`src/rtl/wl_pkg.sv`:
```
// ----------------------------------------------------------------------------
// wl_pkg
// Shared definitions for the word-line burst decoder: command mode encodings,
// FSM state encodings and a small constant helper used for counter sizing.
// ----------------------------------------------------------------------------
package wl_pkg;

   // Command modes as presented on the 2-bit mode input.
   typedef enum logic [1:0] {
      MODE_SINGLE  = 2'b00,
      MODE_BURST   = 2'b01,
      MODE_BCAST   = 2'b10,
      MODE_ILLEGAL = 2'b11
   } mode_e;

   // Sequencer states.
   typedef enum logic [1:0] {
      ST_IDLE  = 2'd0,
      ST_PULSE = 2'd1,
      ST_GAP   = 2'd2,
      ST_DONE  = 2'd3
   } state_e;

   // Larger of two integers; used at elaboration time only.
   function automatic int max_int(input int a, input int b);
      return (a > b) ? a : b;
   endfunction

endpackage : wl_pkg

```
`src/rtl/onehot_dec.sv`:
```
// ----------------------------------------------------------------------------
// onehot_dec
// Combinational binary-to-one-hot decoder.
//   bin_in     : row index
//   en         : when low the output is all zeros
//   onehot_out : 2**ADDR_W wide, bit bin_in set when enabled
// ----------------------------------------------------------------------------
module onehot_dec #(
   parameter int ADDR_W = 4
) (
   input  logic [ADDR_W-1:0]      bin_in,
   input  logic                   en,
   output logic [(2**ADDR_W)-1:0] onehot_out
);

   localparam int ROWS = 2**ADDR_W;

   // NOTE: every output of a combinational block gets a value on every path
   // (default first), otherwise synthesis infers a latch.
   always_comb begin
      onehot_out = '0;
      if (en) onehot_out = ROWS'(1) << bin_in;
   end

endmodule : onehot_dec

```
`src/rtl/wl_burst_decoder.sv`:
```
// ----------------------------------------------------------------------------
// wl_burst_decoder
// Word-line pulse sequencer. A command selects one row (SINGLE), a run of
// len+1 consecutive rows with wrap-around (BURST) or every row at once
// (BROADCAST). Each row is held for PULSE_CYC cycles; burst rows are separated
// by GAP_CYC all-zero cycles so two rows are never driven together.
//   clk, rst_n   : clock, asynchronous active-low reset
//   start_valid  : command request; start_ready high when it can be taken
//   mode/addr/len: command fields, captured on acceptance
//   abort        : cancel the active command (ignored when idle)
//   wl_out       : registered word-line drive
//   cur_addr     : row currently driven (holds its value when idle)
//   busy         : command in progress
//   done / err   : one-cycle completion pulse / illegal-mode flag with done
// ----------------------------------------------------------------------------
module wl_burst_decoder
   import wl_pkg::*;
#(
   parameter int ADDR_W    = 4,
   parameter int PULSE_CYC = 4,
   parameter int GAP_CYC   = 1
) (
   input  logic                   clk,
   input  logic                   rst_n,
   input  logic                   start_valid,
   output logic                   start_ready,
   input  logic [1:0]             mode,
   input  logic [ADDR_W-1:0]      addr,
   input  logic [ADDR_W-1:0]      len,
   input  logic                   abort,
   output logic [(2**ADDR_W)-1:0] wl_out,
   output logic [ADDR_W-1:0]      cur_addr,
   output logic                   busy,
   output logic                   done,
   output logic                   err
);

   localparam int ROWS  = 2**ADDR_W;
   localparam int CNT_W = $clog2(max_int(PULSE_CYC, GAP_CYC) + 1);
   localparam logic [CNT_W-1:0] PULSE_END = CNT_W'(PULSE_CYC - 1);
   localparam logic [CNT_W-1:0] GAP_END   = CNT_W'(GAP_CYC - 1);

   state_e            state;
   logic [CNT_W-1:0]  cnt;        // cycles spent in the current PULSE/GAP
   logic [ADDR_W:0]   rows_left;  // burst rows still to drive after this one
   logic [ADDR_W-1:0] dec_addr;
   logic [ROWS-1:0]   dec_out;

   // Whenever wl_out is loaded with a row it is either the incoming command
   // address (leaving IDLE) or the already-advanced cur_addr (leaving GAP).
   assign dec_addr = (state == ST_IDLE) ? addr : cur_addr;

   onehot_dec #(.ADDR_W(ADDR_W)) u_dec (
      .bin_in     (dec_addr),
      .en         (1'b1),
      .onehot_out (dec_out)
   );

   assign start_ready = (state == ST_IDLE);
   assign busy        = (state != ST_IDLE);

   // NOTE: sequential state uses non-blocking assignments only, so every
   // register samples the pre-edge values regardless of statement order.
   always_ff @(posedge clk or negedge rst_n) begin
      if (!rst_n) begin
         state     <= ST_IDLE;
         wl_out    <= '0;
         cur_addr  <= '0;
         done      <= 1'b0;
         err       <= 1'b0;
         cnt       <= '0;
         rows_left <= '0;
      end else begin
         done <= 1'b0;
         err  <= 1'b0;
         if (abort && state != ST_IDLE) begin
            state     <= ST_IDLE;
            wl_out    <= '0;
            cnt       <= '0;
            rows_left <= '0;
         end else begin
            case (state)
               ST_IDLE: begin
                  if (start_valid) begin
                     cur_addr <= addr;
                     cnt      <= '0;
                     if (mode == MODE_ILLEGAL) begin
                        // Illegal mode completes immediately, never drives rows.
                        state     <= ST_DONE;
                        done      <= 1'b1;
                        err       <= 1'b1;
                        rows_left <= '0;
                     end else begin
                        state     <= ST_PULSE;
                        wl_out    <= (mode == MODE_BCAST) ? '1 : dec_out;
                        rows_left <= (mode == MODE_BURST) ? {1'b0, len} : '0;
                     end
                  end
               end
               ST_PULSE: begin
                  if (cnt == PULSE_END) begin
                     cnt    <= '0;
                     wl_out <= '0;
                     if (rows_left != '0) begin
                        state     <= ST_GAP;
                        rows_left <= rows_left - (ADDR_W + 1)'(1);
                        cur_addr  <= cur_addr + ADDR_W'(1);  // wraps modulo ROWS
                     end else begin
                        state <= ST_DONE;
                        done  <= 1'b1;
                     end
                  end else begin
                     cnt <= cnt + CNT_W'(1);
                  end
               end
               ST_GAP: begin
                  if (cnt == GAP_END) begin
                     cnt    <= '0;
                     state  <= ST_PULSE;
                     wl_out <= dec_out;
                  end else begin
                     cnt <= cnt + CNT_W'(1);
                  end
               end
               default: begin  // ST_DONE
                  state <= ST_IDLE;
               end
            endcase
         end
      end
   end

endmodule : wl_burst_decoder

```
`config.mk`:
```
export PLATFORM = ihp-sg13g2
export DESIGN_NAME = wl_burst_decoder
export DESIGN_NICKNAME = d
export VERILOG_FILES = /design/src/rtl/wl_pkg.sv /design/src/rtl/onehot_dec.sv /design/src/rtl/wl_burst_decoder.sv
export SDC_FILE = /design/constraint.sdc
export NUM_CORES = 1
export LEC_CHECK = 0
export ABC_CLOCK_PERIOD_IN_PS = 1600
export BUFFER_PORTS_ARGS = -buffer_cell sg13g2_buf_4
export CAP_MARGIN = 15
export CORE_ASPECT_RATIO = 1.25
export CORE_MARGIN = 20
export CORE_UTILIZATION = 51
export DETAILED_ROUTE_END_ITERATION = 7
export PLACE_DENSITY = 0.83
export SYNTH_ARGS = -nofsm -noshare
export SYNTH_HDL_FRONTEND = slang
export SYNTH_SLANG_ARGS = --single-unit
```
`constraint.sdc`:
```
create_clock -name clk -period 1.6 [get_ports clk]
set_input_delay 0.08 -clock clk [delete_from_list [all_inputs] [get_ports clk]]
set_output_delay 0.08 -clock clk [all_outputs]
set_load 0.05 [all_outputs]
```
==> results.toml, run 1 <==
[outcome]
status = "finished clean"

[sta]
fanout_violations = 0
rsz0062_at_grt = "no"
slew_violations = 0
setup_viol = 0
post-route-period-util_pct = 89.1
tns_ns = 0
finClkSkew_ns = 0.00496
max_freq_mhz = 702
slew_headroom_pct = 87.2
finalCriticalPeriod_ns = 1.43
finalHoldViolations = 0
worst_slew_pin_slew_ns = 0.322

[pwr]
p_int_mw = 2.37
vdd_drop_max_mv = 6.00
switching_share_pct = 38.7
p_leak_nw = 165
p_comb_share_pct = 46.4
pwr-share-clk_pct = 9.9
p_per_area_mw_per_mm2 = 957
p_switching_mw = 1.50
seqPwrFrac_pct = 43.7

[logic_synthesis]
yosysTopAreaCell = "dfrbpq_1"
synth_area_mm2 = 0.00338
synth_warnings = 1
synth_top_area_share_pct = 46.4
avgSynthCellArea_um2 = 14.8
synth_ff_type = "dfrbpq_1"
postSynthCellCount = 228
synth_top_cells_by_area = "dfrbpq_1 (46%), o21ai_1 (9.9%), a21oi_1 (8.1%)"
ys_types = 28
synth_fp_nets = 242
seq_area_frac_synth_pct = 46.4
ys_ff_latch = 32

[setup_path]
worstPathRequired_ns = 1.69
reg2reg_slack_ns = 0.17
reg2reg_depth = 7
crit_path_max_fanout = 8
r2r-end = "wl_out[13]$_DFFE_PN0P_"
cp-end-kind = "flop"
crit_start = "state[1]$_DFFE_PN0P_"
start_kind = "flop"
arrival_ns = 1.51
reg2reg_from = "state[1]$_DFFE_PN0P_"
worstSetupPathType = "reg2reg"

[detailed_routing]
vias_per_cell = 6.39
vias = 1789
wl_metal3_um = 2750
drtPass1Iterations = 4
wl_metal4_um = 400
ant_nets = 0
avgRoutedWirePerCell_um = 23.8
postRouteWirelength_um = 6670
drc = 0
drtIter0Drc = 164
top_layer_used = "Metal4"
wl_metal2_um = 3520

[cts]
path_clk_slew_ns = 0.04
hold_buffers = 0
clkLatencyLatePin_ns = 0.22
clock_path_buffers = 2
clkSinkCount = 32
cts_root_buf = "buf_4"
cts_tree = "built"
numCtsBuffers = 9
h-tree-depth = 3
post-cts-setup-buffers = 0
cts.repair.resized = 0

[global_routing]
antenna_found_initial = 0
grt_start_max_net_pins = 9
grt_first_pass_wirelength_um = 10600
overflow = 0
grt_pass1_vias = 1714
gr-usage-all-layers_pct = 6.54

[floorplanning]
die_w_um = 113
initial_utilization_pct = 53.6
row_count = 23
ioPinCount = 38
die-area_mm2 = 0.0148
tap-cell-count = 0
fp.dieH_um = 131
core_area_mm2 = 0.00630

[layout]
layout_commonest_cell = "buf_4"
final_nets = 296
area_growth_pct = 19.5
final_cell_mix = "buf_4 (46), o21ai_1 (37), dfrbpq_1 (32), a21oi_1 (30), nand2_1 (25)"
drive_gt1_share_pct = 17.5
fin_cells = 280
diodes = 0
fin_area_mm2 = 0.00404

[placement]
port_buffers = 37
placed_cells_incl_taps = 271
routabilityCongestion = 0.505
post-dp-hpwl_um = 5370
dpl-instance-area_mm2 = 0.00391

[worst_hold_path]
min_path_type = "in2reg"
min_path_cells = 2
min_from = "abort"
worstHoldEndpoint = "cnt[0]$_DFFE_PN0P_"

[job]
maxCapViolCount = 0
critical path, cell delays in order (launching register included):
cell	delay (ns)
dfrbpq_1	0.26
or2_1	0.19
inv_4	0.06
a22oi_1	0.09
nand4_1	0.21
or3_1	0.22
buf_1	0.15
o21ai_1	0.11
cell families after synthesis:
family	share of synthesized area, %
flops	46.4
simple gates	23.5
compound gates	22.9
buf+inv	5.69
mux	1.07
xor+xnor	0.430
synth_stat cells (all sizes together), types with 4 or more instances:
| master | instances |
|---|---|
| inv | 9 |
| a22oi | 9 |
| nand2 | 25 |
| nor3 | 10 |
| nand2b | 9 |
| dfrbpq | 32 |
| o21ai | 37 |
| a21oi | 30 |
| nor2 | 17 |
| nand3b | 6 |
| and2 | 4 |
| or2 | 5 |
| buf | 12 |
| nor2b | 8 |
flip-flops by register name, indices dropped and copies added, names as in the netlist:
name / cells
rows_left: 5
err: 1
wl_out: 16
done: 1
cur_addr: 4
state: 2
cnt: 3
cell type report:
type | count | area, um2
timing repair buffer | 55 | 668
fill | 335 | 2260
inverter | 9 | 54.4
clock buffer | 9 | 131
sequential | 32 | 1570
multi-input combinational | 175 | 1620
worst max-delay path by stage:
stage | endpoint
floorplan | wl_out[10]$_DFFE_PN0P_
global placement | wl_out[5]$_DFFE_PN0P_
detailed placement | wl_out[13]$_DFFE_PN0P_
CTS | wl_out[13]$_DFFE_PN0P_
global route | wl_out[13]$_DFFE_PN0P_
finish | wl_out[13]$_DFFE_PN0P_
per-layer routing:
metal	up-vias	GRT usage, %
Metal2	798	17.7
Metal5	-	0
Metal3	64	9.38
Metal4	0	0
Metal1	927	-
per-stage QoR:
stage,power (mW),setup WS [ns],hold WS [ns],utilization (%)
finish,3.86,0.175,0.0376,64.1
global route,4.10,0.0630,0.0213,64.1
CTS,3.88,0.184,0.0297,64.1
detailed placement,3.49,0.200,0.261,62.0
global placement,3.45,0.278,0.264,62.0
floorplan,3.00,0.337,0.177,-
power groups by stage:
stage	Clock, mW	Combinational, mW	Sequential (mW)
2_1_floorplan	0	1.01	1.99
3_3_place_gp	0	1.77	1.68
3_5_place_dp	0	1.79	1.70
4_1_cts	0.393	1.80	1.69
5_1_grt	0.430	1.95	1.72
6_report	0.381	1.79	1.69
Note: power is estimated with default switching activity, not from simulation.
==> run 2, diff against run 1 <==
- ABC_AREA: default -> 1
==> results.toml, run 2 <==
[outcome]
status = "finished clean"

[floorplanning]
ioPinCount = 38
row_count = 23
die-area_mm2 = 0.0152
initial_utilization_pct = 54.7
tap-cell-count = 0
die_w_um = 114
fp.dieH_um = 133
core_area_mm2 = 0.00643

[setup_path]
cp-end-kind = "flop"
crit_path_max_fanout = 8
crit_chain = "nor2_2 -> buf_1 -> nand2_1 -> o21ai_1 -> inv_1 -> nor2_1 -> nand3_1 -> nand2_1 -> nand2_1 -> nand2_1"
start_kind = "flop"
cpMaxStageDelayCell = "dfrbpq_1"
crit_path_frequent_cell = "nand2_1"
arrival_ns = 1.48
cp_top_family = "simple AND/OR/NAND/NOR gates"
worstPathRequired_ns = 1.71
worstSetupPathType = "reg2reg"
worst-path-buf-inv = 2
cpPeakStageDelay_ns = 0.21

[sta]
tns_ns = 0
hold_slack_ns = 0.0320
max_freq_mhz = 727
fanout_violations = 0
finalCriticalPeriod_ns = 1.38
rsz0062_at_grt = "no"
slew_violations = 0
slew_headroom_pct = 89.8
finClkSkew_ns = 0.00487
worst_slew_pin_slew_ns = 0.255
setup_viol = 0
finalHoldViolations = 0
post-route-period-util_pct = 86.0

[logic_synthesis]
synth_fp_nets = 279
seq_area_frac_synth_pct = 44.6
synthTopCellsByCount = "nand2_1 (81), dfrbpq_1 (32), nand3_1 (27), nand2_2 (20), nor2_1 (20)"
synth_warnings = 1
ys_ff_latch = 32
synth_top_cells_by_area = "dfrbpq_1 (45%), nand2_1 (17%), nand3_1 (7.0%)"
ys_types = 24
postSynthCellCount = 265
avgSynthCellArea_um2 = 13.3
synth_ff_type = "dfrbpq_1"
synth_area_mm2 = 0.00352
yosysTopAreaCell = "dfrbpq_1"
synth_most_common_cell = "nand2_1"
synth_top_area_share_pct = 44.6

[detailed_routing]
wl_metal3_um = 2470
vias_per_cell = 5.58
wl_metal4_um = 305
wl_metal2_um = 3670
drtPass1Iterations = 4
vias = 1790
ant_nets = 0
drtIter0Drc = 115
postRouteWirelength_um = 6450
avgRoutedWirePerCell_um = 20.1
top_layer_used = "Metal4"
drc = 0

[placement]
post-dp-hpwl_um = 5360
port_buffers = 37
routabilityCongestion = 0.493

[worst_hold_path]
min_path_type = "in2reg"

[global_routing]
antenna_found_initial = 0
grt_start_max_net_pins = 9
grt_pass1_vias = 1740
gr-usage-all-layers_pct = 6.38
grt_first_pass_wirelength_um = 10400
overflow = 0

[pwr]
pwr-share-clk_pct = 9.0
seqPwrFrac_pct = 40.5
total_power_mw = 4.22
p_leak_nw = 152
switching_share_pct = 41.3
p_int_mw = 2.47
p_comb_share_pct = 50.4
p_per_area_mw_per_mm2 = 995
p_switching_mw = 1.74
vdd_drop_max_mv = 17.1

[layout]
drive_gt1_share_pct = 25.9
fillers = 380
area_growth_pct = 20.4
largest_reg_flops = 16
fin_util_pct = 65.9
layout_commonest_cell = "nand2_1"
final_cell_mix = "nand2_1 (81), buf_4 (46), dfrbpq_1 (32), nand3_1 (27)"
diodes = 0
regMostFlops = "wl_out"
reg.largest.list = "wl_out: 16 flops, rows_left: 5 flops, cur_addr: 4 flops"
final_nets = 337

[cts]
cts_tree = "built"
cts.repair.resized = 0
clkSinkCount = 32
post-cts-setup-buffers = 0
clock_path_buffers = 2
h-tree-depth = 3
clkLatencyLatePin_ns = 0.23
numCtsBuffers = 9
cts_root_buf = "buf_4"
path_clk_slew_ns = 0.04
hold_buffers = 0

[job]
maxCapViolCount = 0
==> run 2: power by group through the flow <==
stage | logic (mW) | registers [mW] | clock network [mW]
floorplan | 1.18 | 2.05 | 0
global placement | 2.09 | 1.72 | 0
detailed placement | 2.13 | 1.73 | 0
CTS | 2.14 | 1.71 | 0.387
global route | 2.34 | 1.74 | 0.424
finish | 2.13 | 1.71 | 0.381
==> run 2: worst min-delay path: stages <==
cell and delay [ns]:
buf_4 0.06, nand2_1 0.05, inv_1 0.03
==> run 2: cell families (layout without fill, tap and decap cells) <==
logic type             count (synthesis)  count (layout)  synth area share (%)
AND/OR/NAND/NOR                      168             168                  39.6
buffers and inverters                 32              88                  6.50
AO/OA/AOI/OAI                         30              30                  8.15
XOR/XNOR                               3               3                  1.24
flip-flops                            32              32                  44.6
==> run 2: path summary, 6_finish.rpt <==
path	start	to	slack [ns]	cells after the start
hold reg to reg	wl_out[3]$_DFFE_PN0P_	wl_out[3]$_DFFE_PN0P_	0.30	2
hold / removal	start_valid	err$_DFF_PN0_	0.03	3
setup / recovery	state[0]$_DFFE_PN0P_	wl_out[4]$_DFFE_PN0P_	0.22	10
max in group asynchronous	rst_n	wl_out[12]$_DFFE_PN0P_	1.11	3
min in group asynchronous	rst_n	rows_left[4]$_DFFE_PN0P_	0.06	1
setup reg to reg	state[0]$_DFFE_PN0P_	wl_out[4]$_DFFE_PN0P_	0.22	10
==> run 2: per-layer routing <==
metal   global-route usage (%)  vias up
Metal5                       0        -
Metal2                    17.4      759
Metal1                       -      981
Metal4                   0.311        0
Metal3                    8.81       50
==> run 2: per-stage QoR <==
stage | worst slack, ns | area, um2 | cells
6_report | 0.224 | 4240 | 321
5_1_grt | 0.0662 | 4240 | 321
4_1_cts | 0.230 | 4240 | 321
3_5_place_dp | 0.241 | 4110 | 312
3_3_place_gp | 0.281 | 4110 | 312
2_1_floorplan | 0.386 | 3520 | 265
==> run 2: cell type report <==
cell class | count | area [um2] | area share (%)
Multi-Input combinational cell | 201 | 1720 | 40.6
Timing Repair Buffer | 53 | 659 | 15.5
Sequential cell | 32 | 1570 | 37.0
Inverter | 26 | 158 | 3.73
Clock buffer | 9 | 131 | 3.08
==> run 3, diff against run 2 <==
- CORE_ASPECT_RATIO: 1.25 -> 0.7
==> results.toml, run 3 (synthesis results as in run 2) <==
[detailed_routing]
vias_per_cell = 5.50
drtIter0Drc = 85
avgRoutedWirePerCell_um = 21.5
drc = 0
postRouteWirelength_um = 6880
ant_nets = 0
vias = 1761
drtPass1Iterations = 4

[sta]
worst_slew_pin_slew_ns = 0.279
finClkSkew_ns = 0.00390
slew_headroom_pct = 88.9
slew_violations = 0
finalCriticalPeriod_ns = 1.37
fanout_violations = 0
max_freq_mhz = 728
post-route-period-util_pct = 85.9
finalHoldViolations = 0
setup_viol = 0
tns_ns = 0
rsz0062_at_grt = "no"

[setup_path]
cp-end-kind = "flop"
endpoint = "wl_out[5]$_DFFE_PN0P_"
reg2reg_depth = 10
worstSetupPathType = "reg2reg"
crit_start = "state[1]$_DFFE_PN0P_"
arrival_ns = 1.48
reg2reg_from = "state[1]$_DFFE_PN0P_"
crit_path_max_fanout = 8
start_kind = "flop"
reg2reg_slack_ns = 0.23
worstPathRequired_ns = 1.71
r2r-end = "wl_out[5]$_DFFE_PN0P_"

[global_routing]
antenna_found_initial = 0
gr-usage-all-layers_pct = 6.59
grt_pass1_vias = 1829
grt_start_max_net_pins = 9
grt_first_pass_wirelength_um = 11200
overflow = 0

[cts]
path_clk_slew_ns = 0.04
hold_buffers = 0
cts_tree = "built"
post-cts-setup-buffers = 0
clkSinkCount = 32
clkLatencyLatePin_ns = 0.22
clock_path_buffers = 2
h-tree-depth = 3
cts_root_buf = "buf_4"
numCtsBuffers = 9

[floorplanning]
tap-cell-count = 0
row_count = 17
die_w_um = 139
ioPinCount = 38
die-area_mm2 = 0.0152
core_area_mm2 = 0.00635
initial_utilization_pct = 55.4
fp.dieH_um = 109

[job]
maxCapViolCount = 0

[pwr]
p_leak_nw = 156
p_per_area_mw_per_mm2 = 1010
vdd_drop_max_mv = 10.3

[layout]
fin_cells = 320
area_growth_pct = 20.1
drive_gt1_share_pct = 25.3
reg.largest.list = "wl_out: 16 flops, rows_left: 5 flops, cur_addr: 4 flops"
diodes = 0
final_nets = 336
regMostFlops = "wl_out"
final_cell_mix = "nand2_1 (81), buf_4 (46), dfrbpq_1 (32), nand3_1 (27)"
largest_reg_flops = 16
layout_commonest_cell = "nand2_1"

[placement]
post-dp-hpwl_um = 5570
routabilityCongestion = 0.511
port_buffers = 37
placed_cells_incl_taps = 311

[worst_hold_path]
min_path_type = "in2reg"

[outcome]
status = "finished clean"
run 3: changes by cell type in the layout (fill, tap and decap cells not counted):
cell	delta
buf_1	+1
buf_2	-2
run 3: cell type report:
cell class                 instances  area [um2]
clock buffer                       9         131
fill                             339        2130
inverter                          26         158
multi-input combinational        201        1720
sequential                        32        1570
timing repair buffer              52         648
run 3: worst min path at each step:
stage | start | end | cells after the start
after global routing | start_valid | err$_DFF_PN0_ | 3
final | start_valid | err$_DFF_PN0_ | 3
after floorplan | rst_n | cnt[0]$_DFFE_PN0P_ | 0
after global placement | start_valid | err$_DFF_PN0_ | 3
after detailed placement | start_valid | err$_DFF_PN0_ | 3
after CTS | start_valid | err$_DFF_PN0_ | 3
run 3: stage by stage:
step | worst slack, ns | power, mW | hold WS [ns] | cell area [um2] | utilization [%]
floorplan | 0.386 | 3.22 | 0.175 | 3520 | -
global placement | 0.257 | 3.82 | 0.260 | 4090 | 64.4
detailed placement | 0.186 | 3.87 | 0.262 | 4090 | 64.4
CTS | 0.172 | 4.26 | 0.0202 | 4220 | 66.5
global route | 0.0704 | 4.54 | 0.0118 | 4230 | 66.5
finish | 0.226 | 4.25 | 0.0297 | 4230 | 66.5
run 3: routing by layer:
metal	GRT usage, %	up-vias	wire, um
Metal2	15.1	762	3330
Metal4	0	0	107
Metal1	-	978	-
Metal3	11.6	21	3440
Metal5	0	-	0
run 3: worst max-delay path: stages (launching register included):
cell,delay [ns]
dfrbpq_1,0.22
nor2_2,0.13
buf_1,0.22
nor2b_1,0.08
a21oi_2,0.10
buf_1,0.16
inv_2,0.10
nand3_1,0.06
nand2_1,0.06
nand2_1,0.05
nand2_1,0.05
run 3: power by group:
part           switching, mW  internal [mW]  total, mW
Clock                  0.184          0.205      0.389
Combinational           1.44          0.711       2.15
Sequential             0.165           1.55       1.72
run 3: what timing repair did:
item / CTS / global route
hold endpoints to repair: 0 / 0
setup endpoints to repair: 0 / 4
gates resized for setup: 0 / 1
